==> config.mk <==
export PLATFORM = ihp-sg13g2
export DESIGN_NAME = ctrl_bus_owner_arb
export DESIGN_NICKNAME = d
export VERILOG_FILES = /design/src/rtl/ctrl_bus_owner_arb_pkg.sv /design/src/rtl/ctrl_bus_owner_arb_bus_free_detector.sv /design/src/rtl/ctrl_bus_owner_arb.sv
export SDC_FILE = /design/constraint.sdc
export NUM_CORES = 1
export LEC_CHECK = 0
export ABC_CLOCK_PERIOD_IN_PS = 2700
export BUFFER_PORTS_ARGS = -buffer_cell sg13g2_buf_2
export CAP_MARGIN = 20
export CORE_MARGIN = 25
export CORE_UTILIZATION = 55
export DETAILED_ROUTE_END_ITERATION = 10
export PLACE_DENSITY = 0.76
export SLEW_MARGIN = 20
export SYNTH_ARGS = -nofsm -noshare
export SYNTH_HDL_FRONTEND = slang
export SYNTH_HIERARCHICAL = 1
export SYNTH_SLANG_ARGS = --single-unit
==> constraint.sdc <==
create_clock -name clk_i -period 2.7 [get_ports clk_i]
set_input_delay 0.54 -clock clk_i [delete_from_list [all_inputs] [get_ports clk_i]]
set_output_delay 0.54 -clock clk_i [all_outputs]
set_load 0.01 [all_outputs]
==> src/rtl/ctrl_bus_owner_arb_pkg.sv <==
`default_nettype none
// ============================================================================
// Module      : ctrl_bus_owner_arb_pkg
// Description : Shared types for the SCL/SDA bus-ownership arbiter.
// Revision    : 1.0 - initial release
// ============================================================================
package ctrl_bus_owner_arb_pkg;

    // Which controller engine currently owns the physical SCL/SDA pair
    typedef enum logic {
        OwnerActive  = 1'b0,
        OwnerStandby = 1'b1
    } bus_owner_e;

    // Handoff sequencer states
    typedef enum logic [1:0] {
        OWN       = 2'd0,
        DRAIN     = 2'd1,
        WAIT_FREE = 2'd2,
        SWITCH    = 2'd3
    } arb_state_e;

endpackage : ctrl_bus_owner_arb_pkg
`default_nettype wire

==> src/rtl/ctrl_bus_owner_arb_bus_free_detector.sv <==
`default_nettype none
// ============================================================================
// Module      : ctrl_bus_owner_arb_bus_free_detector
// Description : Counts consecutive cycles with SCL and SDA both high and flags
//               the cycle in which the count reaches the bus-free threshold.
// Revision    : 1.0 - initial release
// ============================================================================
module ctrl_bus_owner_arb_bus_free_detector #(
    parameter int IDLE_CNT_WIDTH = 16
) (
    input  logic                      clk_i,
    input  logic                      rst_i,
    input  logic                      clear_i,
    input  logic                      bus_scl_i,
    input  logic                      bus_sda_i,
    input  logic [IDLE_CNT_WIDTH-1:0] t_idle_i,
    output logic                      bus_free_o
);

    localparam logic [IDLE_CNT_WIDTH-1:0] c_cnt_max = '1;

    logic [IDLE_CNT_WIDTH-1:0] idle_q;
    logic [IDLE_CNT_WIDTH-1:0] idle_d;
    logic [IDLE_CNT_WIDTH-1:0] w_thresh;

    // Next idle count (saturating) and threshold compare; a zero threshold acts as one
    always_comb begin
        w_thresh = (t_idle_i == '0) ? IDLE_CNT_WIDTH'(1) : t_idle_i;
        if (bus_scl_i && bus_sda_i) begin
            idle_d = (idle_q == c_cnt_max) ? idle_q : idle_q + 1'b1;
        end else begin
            idle_d = '0;
        end
        bus_free_o = !clear_i && (idle_d >= w_thresh);
    end

    // Idle counter register; held at zero whenever the sequencer is not waiting
    always_ff @(posedge clk_i) begin
        if (rst_i || clear_i) begin
            idle_q <= '0;
        end else begin
            idle_q <= idle_d;
        end
    end

endmodule : ctrl_bus_owner_arb_bus_free_detector
`default_nettype wire

==> src/rtl/ctrl_bus_owner_arb.sv <==
`default_nettype none
// ============================================================================
// Module      : ctrl_bus_owner_arb
// Description : Arbitrates the single SCL/SDA pad pair between the active and
//               standby controller engines with a sequenced, drain-first
//               ownership handoff and an optional abort timeout.
// Revision    : 1.0 - initial release
// ============================================================================
module ctrl_bus_owner_arb
    import ctrl_bus_owner_arb_pkg::*;
#(
    parameter int IDLE_CNT_WIDTH = 16
) (
    input  logic                      clk_i,
    input  logic                      rst_i,
    input  logic                      handoff_req_i,
    input  logic                      handoff_tgt_i,
    input  logic                      act_scl_i,
    input  logic                      act_sda_i,
    input  logic                      sby_scl_i,
    input  logic                      sby_sda_i,
    input  logic                      act_busy_i,
    input  logic                      sby_busy_i,
    input  logic                      bus_scl_i,
    input  logic                      bus_sda_i,
    input  logic [IDLE_CNT_WIDTH-1:0] t_idle_i,
    input  logic [IDLE_CNT_WIDTH-1:0] t_timeout_i,
    output logic                      bus_scl_o,
    output logic                      bus_sda_o,
    output logic                      act_en_o,
    output logic                      sby_en_o,
    output logic                      owner_o,
    output logic                      handoff_busy_o,
    output logic                      handoff_done_o,
    output logic                      handoff_err_o
);

    localparam logic [IDLE_CNT_WIDTH-1:0] c_cnt_max = '1;

    arb_state_e                state_q, state_d;
    bus_owner_e                owner_q, owner_d;
    bus_owner_e                tgt_q, tgt_d;
    logic                      act_en_q, act_en_d;
    logic                      sby_en_q, sby_en_d;
    logic                      done_q, done_d;
    logic                      err_q, err_d;
    logic                      scl_q, scl_d;
    logic                      sda_q, sda_d;
    logic [IDLE_CNT_WIDTH-1:0] to_q, to_d;

    logic                      w_bus_free;
    logic                      w_old_busy;
    logic                      w_to_hit;
    logic [IDLE_CNT_WIDTH-1:0] w_to_inc;

    ctrl_bus_owner_arb_bus_free_detector #(
        .IDLE_CNT_WIDTH (IDLE_CNT_WIDTH)
    ) u_bus_free (
        .clk_i      (clk_i),
        .rst_i      (rst_i),
        .clear_i    (state_q != WAIT_FREE),
        .bus_scl_i  (bus_scl_i),
        .bus_sda_i  (bus_sda_i),
        .t_idle_i   (t_idle_i),
        .bus_free_o (w_bus_free)
    );

    // Handoff sequencer next-state: drain old owner, wait for idle bus, one released cycle
    always_comb begin
        state_d    = state_q;
        owner_d    = owner_q;
        tgt_d      = tgt_q;
        act_en_d   = act_en_q;
        sby_en_d   = sby_en_q;
        done_d     = 1'b0;
        err_d      = 1'b0;
        to_d       = '0;
        w_old_busy = (owner_q == OwnerStandby) ? sby_busy_i : act_busy_i;
        w_to_inc   = (to_q == c_cnt_max) ? to_q : to_q + 1'b1;
        w_to_hit   = (t_timeout_i != '0) && (w_to_inc >= t_timeout_i);

        case (state_q)
            OWN: begin
                if (handoff_req_i) begin
                    if (bus_owner_e'(handoff_tgt_i) == owner_q) begin
                        done_d = 1'b1;
                    end else begin
                        tgt_d   = bus_owner_e'(handoff_tgt_i);
                        state_d = DRAIN;
                    end
                end
            end
            DRAIN: begin
                to_d = w_to_inc;
                // Timeout beats a same-cycle end of the old owner's transfer
                if (w_to_hit) begin
                    err_d    = 1'b1;
                    state_d  = OWN;
                    act_en_d = (owner_q == OwnerActive);
                    sby_en_d = (owner_q == OwnerStandby);
                end else if (!w_old_busy) begin
                    act_en_d = 1'b0;
                    sby_en_d = 1'b0;
                    state_d  = WAIT_FREE;
                end
            end
            WAIT_FREE: begin
                to_d = w_to_inc;
                // Reaching the bus-free threshold beats a same-cycle timeout
                if (w_bus_free) begin
                    state_d = SWITCH;
                end else if (w_to_hit) begin
                    err_d    = 1'b1;
                    state_d  = OWN;
                    act_en_d = (owner_q == OwnerActive);
                    sby_en_d = (owner_q == OwnerStandby);
                end
            end
            SWITCH: begin
                owner_d  = tgt_q;
                act_en_d = (tgt_q == OwnerActive);
                sby_en_d = (tgt_q == OwnerStandby);
                done_d   = 1'b1;
                state_d  = OWN;
            end
            default: begin
                state_d = OWN;
            end
        endcase
    end

    // Pad drive: released in SWITCH, otherwise the owner's drive only while it is enabled
    always_comb begin
        if (state_q == SWITCH) begin
            scl_d = 1'b1;
            sda_d = 1'b1;
        end else if (owner_q == OwnerStandby) begin
            scl_d = sby_en_q ? sby_scl_i : 1'b1;
            sda_d = sby_en_q ? sby_sda_i : 1'b1;
        end else begin
            scl_d = act_en_q ? act_scl_i : 1'b1;
            sda_d = act_en_q ? act_sda_i : 1'b1;
        end
    end

    // State, ownership, pulse and pad registers
    always_ff @(posedge clk_i) begin
        if (rst_i) begin
            state_q  <= OWN;
            owner_q  <= OwnerActive;
            tgt_q    <= OwnerActive;
            act_en_q <= 1'b1;
            sby_en_q <= 1'b0;
            done_q   <= 1'b0;
            err_q    <= 1'b0;
            scl_q    <= 1'b1;
            sda_q    <= 1'b1;
            to_q     <= '0;
        end else begin
            state_q  <= state_d;
            owner_q  <= owner_d;
            tgt_q    <= tgt_d;
            act_en_q <= act_en_d;
            sby_en_q <= sby_en_d;
            done_q   <= done_d;
            err_q    <= err_d;
            scl_q    <= scl_d;
            sda_q    <= sda_d;
            to_q     <= to_d;
        end
    end

    assign bus_scl_o      = scl_q;
    assign bus_sda_o      = sda_q;
    assign act_en_o       = act_en_q;
    assign sby_en_o       = sby_en_q;
    assign owner_o        = owner_q;
    assign handoff_busy_o = (state_q != OWN);
    assign handoff_done_o = done_q;
    assign handoff_err_o  = err_q;

endmodule : ctrl_bus_owner_arb
`default_nettype wire

After elaboration in Yosys (flattened, before gate mapping). Cells that the tools add are included.

Memory bits (writable): 0. Bits in read-only memories: 0. Bits in latches: 0. Bits in registers: 42. Word-level logic and storage cells: 81. Memories kept: 0. Output and inout port bits: 8.

Order comparisons: 2. Div/mod/pow operators: 0. Bitwise gates (word level): 4. Shifts and indexed selects: 0. $mul: 0. Reductions and logical operators: 16. Eq/ne operators: 13. Muxes and demuxes: 33. Add/sub/neg operators: 2.

Operators with widths (count): 16-bit two-way mux (4); 16-bit by 1-bit adder with 16-bit output (second input constant) (2); 16-bit equality test (second input constant) (2); 16-bit >= comparator (2); 1-bit two-way mux (18); 16-bit zero test (1); 16-bit nonzero test (1); 2-bit two-way mux (6); 2-bit != test (second input constant) (5); 2-bit case mux with 4 select lines (1); 4-bit AND reduction (2); 1-bit case mux with 3 select lines (2); 2-bit OR reduction (3); 2-bit equality test (second input constant) (2); 1-bit inverter (4); 1-bit case mux with 2 select lines (2); 1-bit logical AND (3); 3-bit by 2-bit != test with 1-bit output (second input constant) (1); 3-bit != test (second input constant) (1); 3-bit AND reduction (1); 3-bit nonzero test (1); 2-bit by 1-bit equality test with 1-bit output (second input constant) (1); 2-bit zero test (1); 2-bit nonzero test (1); other kinds (3) (3).

Longest topological paths before layout. Gate-level depths: netlist (run 1).

Word-level depth: 7. Mapped depth: 15. Mapped depth without buffers: 13.

Cells and area by module. Netlist (run 1), hierarchy kept.

Modules (own cells, without submodules): ctrl_bus_owner_arb (times used 1, area an instance 3938.9 µm², sequential area each 1273.7 µm², cells each 303); ctrl_bus_owner_arb_bus_free_detector (times used 1, area an instance 2641.6 µm², sequential area each 783.8 µm², cells each 208).

Worst setup path before layout (run 1). No wires, ideal clock.

Kind: input -> register. Start point: input port t_idle_i[13]. End point: register act_en_q, in the netlist act_en_o. Arrival: 1.939 ns. Required time: 2.578 ns. Slack: 0.639 ns. Cell stages on the path: 13. Cells stage by stage: nor4_1 > nand4_1 > nor3_1 > o21ai_1 > nand3_1 > a221oi_1 > o21ai_1 > o21ai_1 > nor3_1 > a21o_1 > a21o_1 > and2_1 > mux2_1.

Longest elaborated chain between the ends: 6.

RTL lines: from (decl) (RTL line ctrl_bus_owner_arb.sv:26) `input logic [IDLE_CNT_WIDTH-1:0] t_idle_i,`; 16-bit zero test (RTL line ctrl_bus_owner_arb_bus_free_detector.sv:28) `w_thresh = (t_idle_i == '0) ? IDLE_CNT_WIDTH'(1) : t_idle_i;`; 16-bit two-way mux * (RTL line ctrl_bus_owner_arb_bus_free_detector.sv:28); 16-bit >= comparator * (RTL line ctrl_bus_owner_arb_bus_free_detector.sv:34) `bus_free_o = !clear_i && (idle_d >= w_thresh);`; 1-bit logical AND * (RTL line ctrl_bus_owner_arb_bus_free_detector.sv:34); named net w_bus_free (RTL line ctrl_bus_owner_arb.sv:51) `logic w_bus_free;`; 2-bit != test (no line) *; 4-bit AND reduction (no line) *; to (signal assigned) (RTL line ctrl_bus_owner_arb.sv:163) `act_en_q <= act_en_d;`; to (decl) (RTL line ctrl_bus_owner_arb.sv:43) `logic act_en_q, act_en_d;`.

Mark *: on every way through the listed nets, which the timed path passes. The rest lies on a longest branch. A chain may end at the register's enable or synchronous reset.

Worst setup path in the final report (run 1).
Start point: register u_bus_free.idle_q[0]. End point: register act_en_q, in the netlist act_en_o.

Longest elaborated chain between the ends: 7. Elaborated cells between the ends (all ways): 8.

RTL lines: from (decl) (RTL line ctrl_bus_owner_arb_bus_free_detector.sv:22) `logic [IDLE_CNT_WIDTH-1:0] idle_q;`; from (signal assigned) (RTL line ctrl_bus_owner_arb_bus_free_detector.sv:42) `idle_q <= idle_d;`; 16-bit by 1-bit adder with 16-bit output or 16-bit equality test (tied branches) (RTL line ctrl_bus_owner_arb_bus_free_detector.sv:30) `idle_d = (idle_q == c_cnt_max) ? idle_q : idle_q + 1'b1;`; 16-bit two-way mux * (RTL line ctrl_bus_owner_arb_bus_free_detector.sv:30); 16-bit two-way mux * (RTL line ctrl_bus_owner_arb_bus_free_detector.sv:29) `if (bus_scl_i && bus_sda_i) begin`; 16-bit >= comparator * (RTL line ctrl_bus_owner_arb_bus_free_detector.sv:34); 1-bit logical AND * (RTL line ctrl_bus_owner_arb_bus_free_detector.sv:34); named net w_bus_free (RTL line ctrl_bus_owner_arb.sv:51); 2-bit != test (no line) *; 4-bit AND reduction (no line) *.

Marks and branches as above.

==> impl_metrics.py, run 1 <==
metrics = {
    "floorplanning": {
        "floorplan.die.width_um": 159,
        "taps_inserted": 0,
        "dieArea_mm2": 0.0254,
        "core.rowCount": 28,
        "core_mm2": 0.0115,
        "die_h_um": 159,
        "num_io_pins": 52,
        "initial_core_util": 0.573,
    },
    "sta": {
        "fanout_violations": 0,
        "achievable-frequency_mhz": 406,
        "slew_headroom": 0.846,
        "final_min_period_over_clock_period": 0.913,
        "finalClockSkew_ns": 0.00873,
        "rsz_0062_raised_after_global_routing": "no",
        "setup_tns_ns": 0,
        "timing_max_transition_violations_final": 0,
        "tightest_slew_ns": 0.387,
        "timing.final.hold_violations": 0,
        "layout_min_cycle_time_ns": 2.47,
        "finalSetupViolations": 0,
    },
    "placed_design": {
        "dpl_cell_area_mm2": 0.00732,
        "dp_hpwl_um": 11500,
        "final_weighted_congestion_of_routability_driven_global_placement": 0.496,
        "placement.io_buffers": 51,
    },
    "power_and_ir_drop": {
        "power.ir.vdd_worst_v": 0.00273,
        "combPwrFrac": 0.101,
        "p_seq_frac": 0.673,
        "switching_power_mw": 0.237,
        "power.density_mw_per_mm2": 169,
        "p_leak_nw": 267,
        "power.share.clock": 0.225,
        "p_int_mw": 1.03,
        "power.share.switching": 0.188,
    },
    "detailed_routing": {
        "antenna_violating_nets_left": 0,
        "wl_um": 14100,
        "via_count": 3951,
        "detail_route.vias_per_cell": 6.31,
        "initialDrtViolationCount": 337,
        "routedWlPerCell_um": 22.5,
        "dr.pass1.iters": 5,
        "drc": 0,
    },
    "clocking": {
        "clk-insertion-delay-late_ns": 0.24,
        "cts_hold_buf": 0,
        "cts_inserted_buffers": 9,
        "h-tree-depth": 3,
        "cts_tree": "built",
        "postCtsSetupRepairBufs": 0,
        "post_cts.resized_instances": 0,
        "clock_tree.root_cell": "buf_4",
        "path_clk_slew_ns": 0.05,
        "cts_max_path_buffers": 2,
        "cts_num_sinks": 42,
    },
    "synthesis": {
        "area_share_of_and_or_nand_nor_cells_after_synthesis": 0.347,
        "synth.area.mux_share": 0.0334,
        "synth.top_cells.by_area": "dfrbpq_1 (31%), a21oi_1 (7.4%), o21ai_1 (6.1%), nor2_1 (4.9%), nor3_1 (4.7%)",
        "yosys.cell_count.top_type": "a21oi_1",
        "postSynthCellCount": 511,
        "ys_seq_elements": 42,
        "yosysSeqAreaShare": 0.313,
        "synth_comb_area_leader": "simple AND/OR/NAND/NOR gates",
        "synthXorXnorAreaFrac": 0.0331,
        "ys.flop_type": "dfrbpq_1",
        "synth.distinct_cells": 36,
        "syn_avg_cell_area_um2": 12.9,
        "syn_area_mm2": 0.00658,
        "top_post_synthesis_cells_by_count": "a21oi_1 (54), nor2_1 (44), o21ai_1 (44), dfrbpq_1 (42), nand2_1 (39)",
        "synth_compound_area_frac": 0.204,
        "synth_top_cell_area_share": 0.313,
        "synth_largest_area_cell": "dfrbpq_1",
        "yosys_warnings": 4,
    },
    "setup_path": {
        "regToRegSetupSlack_ns": 0.23,
        "timing.critical_path.from_type": "flip-flop",
        "setup.worst_path.class": "flip-flop to flip-flop",
        "critical-path-slowest-cell": "nand4_1",
        "cp_cell_sequence": "nand4_1 > buf_1 > nor4_1 > mux2_1 > a21oi_1 > nand3b_1 > a221oi_1 > o21ai_1 > o21ai_1 > nor3_1 > a21o_1 > a21o_1 > and2_1 > mux2_1",
        "timing.critical_path.arrival_ns": 2.58,
        "cp-end-kind": "flip-flop",
        "cp.buffers_inverters": 1,
        "cp_data_required_time_ns": 2.82,
        "cp_delay_by_family_top": "simple AND/OR/NAND/NOR gates",
        "worst_path_largest_cell_delay_ns": 0.32,
        "critical_path_peak_fanout": 7,
    },
    "final_layout": {
        "fill_cells": 664,
        "final_nets": 666,
        "final_design_area_no_fill_mm2": 0.00749,
        "num_antenna_cells": 0,
        "largestRegisters": "to_q x16, u_bus_free/idle_q x16, state_q x2",
        "postLayoutCoreUtil": 0.652,
        "area_growth_pct": 13.8,
        "drive_above_1_share": 0.109,
    },
    "grt": {
        "grt_pass1_vias": 3880,
        "globalRoute.totalOverflow": 0,
        "globalRouteTotalUtil": 0.0757,
        "grt_start_max_net_pins": 9,
        "grt_antenna_before_repair": 0,
        "grt_first_pass_wirelength_um": 23200,
    },
    "job": {
        "drv.max_cap_violation_count": 0,
    },
    "hold_path": {
        "holdCritPathClass": "flip-flop to flip-flop",
    },
    "outcome": {
        "outcome": "finished, final reports clean",
    },
}
[placed cells by master, fill, tap and decap left out, types with 8 or more instances in the layout]
master and instances:
a21o_1 14, a21oi_1 54, a221oi_1 12, a22oi_1 8, and2_1 24, buf_1 31, buf_2 51, buf_4 9
dfrbpq_1 42, inv_1 43, mux2_1 11, nand2_1 39, nand2b_1 10, nand3_1 19, nand4_1 19, nor2_1 44
nor3_1 34, nor4_1 14, o21ai_1 44, or2_1 11, tiehi 42, xnor2_1 14
[power by group through the flow]
stage	clock (mW)	sequential, mW	combinational (mW)
CTS	0.292	0.852	0.126
global route	0.323	0.851	0.142
finish	0.285	0.852	0.128
global placement	0	0.863	0.123
detailed placement	0	0.863	0.125
floorplan	0	0.864	0.0671
[area by class of cell]
cell class,count,area (um2),share of cell area
timing repair buffer,82,688,0.0918
multi-input combinational,408,4080,0.544
clock inverter,6,32.7,0.00436
clock buffer,9,131,0.0174
tie,42,305,0.0407
sequential,42,2060,0.275
inverter,37,201,0.0269
[path summary, 6_finish.rpt]
check / from / cells after the start / end
worst max-delay path: u_bus_free/idle_q[0] / 14 / act_en_o
worst min register to register: tgt_q / 2 / tgt_q
worst max register to register: u_bus_free/idle_q[0] / 14 / act_en_o
worst min-delay path: tgt_q / 2 / tgt_q
[metal layers]
layer   global-route usage  wire length (um)  vias to the layer above
Metal4             0.00227               674                        0
Metal2               0.205              7730                     1771
Metal5                   0                 0                        -
Metal3               0.107              5680                      143
Metal1                   -                 -                     2037
[tightest hold or removal path: cells and delay by family, from the launching register on]
kind	cells	cell delay [ns]
AO/OA/AOI/OAI	1	0.06
flip-flops	1	0.20
AND/OR/NAND/NOR	1	0.04
[stage by stage]
step	std cells	total power [mW]	hold WS, ns	setup slack [ns]
finish	626	1.26	0.334	0.234
global route	626	1.32	0.363	0.00591
CTS	626	1.27	0.343	0.245
detailed placement	611	0.989	0.331	0.273
global placement	611	0.986	0.310	0.351
floorplan	551	0.931	0.293	0.639
[kinds of logic (layout without fill, tap and decap cells)]
group                     Yosys count  in the layout
buffers and inverters              59            134
muxes                              12             12
DFF                                42             42
other                               2             42
xor gates and xnor gates           15             15
AOI/OAI and AO/OA                 133            133
and+or+nand+nor                   248            248
No activity file was read; power rests on OpenSTA's default activity.
==> run 2, diff against run 1 <==
ABC_CLOCK_PERIOD_IN_PS = 3160   (was 2700)
clock period = 3.16 ns   (was 2.7 ns; I/O delays follow)
==> run 2 against run 1 <==
Non-clock buffer count fell by 8. Clock skew fell by 0.0014 ns. Clock power is 17% lower. Critical path type unchanged. Critical endpoint unchanged. Largest cell class unchanged. Highest routed layer unchanged.
==> impl_metrics.py, run 2 (synthesis gave the netlist of run 1 again) <==
metrics = {
    "outcome": {
        "outcome": "finished, final reports clean",
    },
    "hold_path": {
        "hold_start": "sby_en_o",
        "hold_path_end": "sby_en_o",
        "holdCritPathClass": "flip-flop to flip-flop",
        "worstHoldPathCells": 2,
    },
    "final_layout": {
        "postLayoutCoreUtil": 0.646,
        "most-common-layout-cells": "a21oi_1 (54), buf_2 (51), nor2_1 (44), o21ai_1 (44), inv_1 (43)",
        "commonest_non_fill_non_tap_cell_in_the_layout": "a21oi_1",
        "fill_cells": 650,
        "drive_above_1_share": 0.108,
        "area_growth_pct": 12.8,
        "final_nets": 658,
        "largestRegisters": "to_q x16, u_bus_free/idle_q x16, state_q x2",
        "num_antenna_cells": 0,
    },
    "detailed_routing": {
        "wl_um": 14100,
        "drc": 0,
        "via_count": 3923,
        "wl_metal4_um": 681,
        "dr_wl_metal3_um": 5720,
        "metal2Wirelength_um": 7730,
        "initialDrtViolationCount": 331,
        "antenna_violating_nets_left": 0,
        "routedWlPerCell_um": 22.9,
        "detail_route.vias_per_cell": 6.35,
        "dr.pass1.iters": 5,
    },
    "grt": {
        "grt_antenna_before_repair": 0,
        "busiest_layer": "Metal2",
        "global_routing_metal4_resource_utilization": 0.000874,
        "grt_pass1_vias": 3716,
        "globalRoute.totalOverflow": 0,
        "grt.metal3_usage": 0.108,
        "globalRouteTotalUtil": 0.0751,
        "grt_start_max_net_pins": 9,
        "grt_util_metal2": 0.202,
        "grt_first_pass_wirelength_um": 22800,
    },
    "floorplanning": {
        "dieArea_mm2": 0.0254,
        "core_mm2": 0.0115,
        "num_io_pins": 52,
        "core.rowCount": 28,
        "taps_inserted": 0,
        "die_h_um": 159,
        "initial_core_util": 0.573,
        "floorplan.die.width_um": 159,
    },
    "clocking": {
        "postCtsSetupRepairBufs": 0,
        "post_cts.resized_instances": 0,
        "cts_num_sinks": 42,
        "cts_inserted_buffers": 9,
        "clock_tree.root_cell": "buf_4",
        "cts_max_path_buffers": 2,
        "cts_hold_buf": 0,
        "cts_tree": "built",
        "h-tree-depth": 3,
        "clk-insertion-delay-late_ns": 0.23,
        "path_clk_slew_ns": 0.05,
    },
    "setup_path": {
        "critical_path_peak_fanout": 7,
        "cp-end-kind": "flip-flop",
        "regToRegSetupSlack_ns": 0.52,
        "cp_data_required_time_ns": 3.27,
        "timing.critical_path.from_type": "flip-flop",
        "setup.worst_path.class": "flip-flop to flip-flop",
        "reg2reg_from": "u_bus_free/idle_q[6]",
        "r2r_cells": 13,
        "timing.rr.end": "act_en_o",
        "timing.critical_path.arrival_ns": 2.75,
    },
    "power_and_ir_drop": {
        "power.ir.vdd_worst_v": 0.00211,
        "power.density_mw_per_mm2": 145,
        "p_leak_nw": 274,
        "p_total_mw": 1.07,
    },
    "placed_design": {
        "final_weighted_congestion_of_routability_driven_global_placement": 0.548,
        "placement.io_buffers": 51,
        "dp_hpwl_um": 11500,
    },
    "sta": {
        "timing_max_transition_violations_final": 0,
        "setup_tns_ns": 0,
        "layout_min_cycle_time_ns": 2.64,
        "tightest_slew_ns": 0.459,
        "finalClockSkew_ns": 0.00734,
        "hold_slack_ns": 0.331,
        "slew_headroom": 0.817,
        "achievable-frequency_mhz": 378,
        "finalSetupViolations": 0,
        "fanout_violations": 0,
        "timing.final.hold_violations": 0,
        "rsz_0062_raised_after_global_routing": "no",
        "final_min_period_over_clock_period": 0.836,
    },
    "job": {
        "drv.max_cap_violation_count": 0,
    },
}
## run 2: changes by cell type in the layout (fill, tap and decap cells not counted), sizes merged
| cell | before | now |
|---|---|---|
| buf | 91 | 83 |
## run 2: worst max-delay path, stage by stage (launching register included)
cell and delay (ns):
dfrbpq_1 0.23, nand4_1 0.39, nor4_1 0.35, a21oi_1 0.24
nor2_1 0.15, nand2_1 0.08, a221oi_1 0.20, o21ai_1 0.08
o21ai_1 0.20, nor3_1 0.10, a21o_1 0.12, a21o_1 0.12
and2_1 0.10, mux2_1 0.14
## run 2: worst max path at each step
stage	start	endpoint	slack (ns)
floorplan	t_idle_i[13]	act_en_o	1.01
global placement	t_idle_i[4]	act_en_o	0.66
detailed placement	t_idle_i[4]	act_en_o	0.61
CTS	u_bus_free/idle_q[6]	act_en_o	0.57
global route	u_bus_free/idle_q[6]	act_en_o	0.35
finish	u_bus_free/idle_q[6]	act_en_o	0.52
## run 2: power by group
group          internal, mW  switching (mW)
combinational        0.0429          0.0664
clock                 0.110           0.126
sequential            0.725         0.00333
## run 2: cell type report
type,count,area [um2],area share
Clock buffer,9,131,0.0176
Inverter,37,201,0.0271
Multi-Input combinational cell,408,4060,0.548
Sequential cell,42,2060,0.277
Timing Repair Buffer,74,630,0.0848
Tie cell,42,305,0.0411
Clock inverter,6,32.7,0.00440
## run 2: metrics by stage
stage	instances	cell area, um2	worst slack (ns)
detailed placement	603	7260	0.607
global route	618	7420	0.349
finish	618	7420	0.518
floorplan	551	6870	1.01
global placement	603	7260	0.661
CTS	618	7420	0.573
## run 2: per-layer routing
layer,part of all wire,vias to the layer above
Metal1,-,2023
Metal5,0,-
Metal2,0.55,1748
Metal4,0.048,0
Metal3,0.40,152
==> run 3, diff against run 2 <==
ABC_CLOCK_PERIOD_IN_PS = 2400   (was 3160)
CORE_UTILIZATION = 54   (was 55)
PLACE_DENSITY = 0.78   (was 0.76)
clock period = 2.4 ns   (was 3.16 ns; I/O delays follow)
==> run 3 against run 2 <==
Clock power grew 36%. Critical path depth grew 2. Hold slack better by 0.0082 ns. Clock skew up 0.0011 ns. Final cell count is 6.5% higher. Register-to-register slack worse by 0.38 ns. Sequential cell count stayed put. Core utilization rose by 2.2 points. Sequential power is 32% higher. Setup slack got worse by 0.38 ns. Global-route usage up 0.091 points. Critical path type unchanged.
==> impl_metrics.py, run 3 (synthesis gave the netlist of run 1 again) <==
metrics = {
    "grt": {
        "grt_first_pass_wirelength_um": 23400,
        "grt_start_max_net_pins": 9,
        "globalRoute.totalOverflow": 0,
        "grt_pass1_vias": 3858,
        "globalRouteTotalUtil": 0.0760,
        "grt_antenna_before_repair": 0,
    },
    "detailed_routing": {
        "initialDrtViolationCount": 387,
        "dr.pass1.iters": 5,
        "detail_route.vias_per_cell": 6.27,
        "drc": 0,
        "routedWlPerCell_um": 22.4,
        "via_count": 4123,
        "antenna_violating_nets_left": 0,
        "wl_um": 14800,
    },
    "placed_design": {
        "dp_worst_setup_slack_ns": 0.0252,
        "dpl.cell_count": 623,
        "dp_hpwl_um": 11600,
        "final_weighted_congestion_of_routability_driven_global_placement": 0.540,
        "placement.io_buffers": 51,
    },
    "clocking": {
        "cts_num_sinks": 42,
        "path_clk_slew_ns": 0.05,
        "clk-insertion-delay-late_ns": 0.23,
        "cts_max_path_buffers": 2,
        "cts_hold_buf": 0,
        "cts_tree": "built",
        "clock_tree.root_cell": "buf_4",
        "h-tree-depth": 3,
        "cts_inserted_buffers": 9,
    },
    "setup_path": {
        "regToRegSetupSlack_ns": 0.14,
        "reg2reg_from": "u_bus_free/idle_q[2]",
        "timing.rr.end": "act_en_o",
        "timing.critical_path.from_type": "flip-flop",
        "setup.worst_path.class": "flip-flop to flip-flop",
        "timing.critical_path.arrival_ns": 2.38,
        "critical_path_peak_fanout": 4,
        "cp-end-kind": "flip-flop",
        "r2r_cells": 15,
        "cp_data_required_time_ns": 2.52,
    },
    "final_layout": {
        "drive_above_1_share": 0.125,
        "commonest_non_fill_non_tap_cell_in_the_layout": "buf_1",
        "largestRegisters": "to_q x16, u_bus_free/idle_q x16, state_q x2",
        "num_antenna_cells": 0,
        "area_growth_pct": 18.2,
        "layoutNonFillerInstCount": 658,
        "most-common-layout-cells": "buf_1 (56), buf_2 (55), a21oi_1 (54)",
        "final_nets": 698,
    },
    "sta": {
        "achievable-frequency_mhz": 443,
        "timing.final.hold_violations": 0,
        "timing_max_transition_violations_final": 0,
        "final_min_period_over_clock_period": 0.941,
        "tightest_slew_ns": 0.317,
        "finalClockSkew_ns": 0.00841,
        "slew_headroom": 0.874,
        "finalSetupViolations": 0,
        "hold_slack_ns": 0.339,
        "fanout_violations": 0,
        "layout_min_cycle_time_ns": 2.26,
        "setup_slack_ns": 0.142,
    },
    "floorplanning": {
        "initial_core_util": 0.566,
        "core.rowCount": 28,
        "floorplan.die.width_um": 160,
        "taps_inserted": 0,
        "core_mm2": 0.0116,
        "num_io_pins": 52,
        "die_h_um": 160,
        "dieArea_mm2": 0.0257,
    },
    "power_and_ir_drop": {
        "power.ir.vdd_worst_v": 0.00227,
        "p_leak_nw": 264,
        "power.density_mw_per_mm2": 183,
    },
    "hold_path": {
        "hold_path_end": "tgt_q",
        "worstHoldPathCells": 2,
        "hold_start": "tgt_q",
        "holdCritPathClass": "flip-flop to flip-flop",
    },
    "job": {
        "drv.max_cap_violation_count": 0,
    },
    "outcome": {
        "outcome": "finished, final reports clean",
    },
}
-- run 3: cell count changes in the layout (fill, tap and decap cells not counted), sizes merged --
cell	previous run	this run
buf	83	123
-- run 3: what timing repair did --
| item | 4_1_cts | 5_1_grt |
|---|---|---|
| endpoints found under the setup margin | 0 | 3 |
| resized for setup | 0 | 10 |
| setup buffers | 0 | 20 |
-- run 3: per-layer routing --
metal | part of all wire | vias to the layer above | wire, um | track usage
Metal5 | 0.00081 | - | 12 | 0
Metal4 | 0.049 | 4 | 718 | 0
Metal3 | 0.42 | 157 | 6270 | 0.117
Metal2 | 0.53 | 1857 | 7760 | 0.196
Metal1 | - | 2105 | - | -
-- run 3: power breakdown --
part	switching (mW)	internal (mW)
clock network	0.176	0.146
registers	0.00413	0.954
logic	0.0884	0.0568
total	0.269	1.16
-- run 3: how the worst max path moves through the flow --
stage,from,end,slack [ns],cells after the start
4_1_cts,u_bus_free/idle_q[6],act_en_o,0.04,14
2_1_floorplan,u_bus_free/idle_q[13],act_en_o,0.37,13
6_report,u_bus_free/idle_q[2],act_en_o,0.14,15
3_5_place_dp,t_idle_i[14],act_en_o,0.03,14
5_1_grt,u_bus_free/idle_q[11],act_en_o,-0.02,18
3_3_place_gp,t_idle_i[14],act_en_o,0.08,14
-- run 3: through the flow --
stage / total power, mW / cell area, um2 / utilization / setup TNS [ns]
finish: 1.43 / 7780 / 0.669 / 0
global route: 1.48 / 7780 / 0.669 / -0.0188
CTS: 1.43 / 7570 / 0.650 / 0
detailed placement: 1.11 / 7400 / 0.636 / 0
global placement: 1.11 / 7400 / 0.636 / 0
floorplan: 1.05 / 6870 / - / 0
-- run 3: final cells by class --
cell class | instances | area, um2
Clock buffer | 9 | 131
Clock inverter | 6 | 32.7
Fill cell | 631 | 3850
Inverter | 37 | 201
Multi-Input combinational cell | 408 | 4100
Sequential cell | 42 | 2060
Tie cell | 42 | 305
Timing Repair Buffer | 114 | 949
-- run 3: worst max-delay path, cell delays in order, from the launching register on --
cell	delay, ns
dfrbpq_1	0.22
nand4_1	0.12
buf_2	0.12
nor4_2	0.18
buf_2	0.13
mux2_2	0.20
xor2_1	0.12
o21ai_1	0.08
a221oi_1	0.20
o21ai_1	0.08
o21ai_1	0.19
nor3_2	0.07
a21o_1	0.11
a21o_1	0.12
and2_1	0.09
mux2_1	0.13
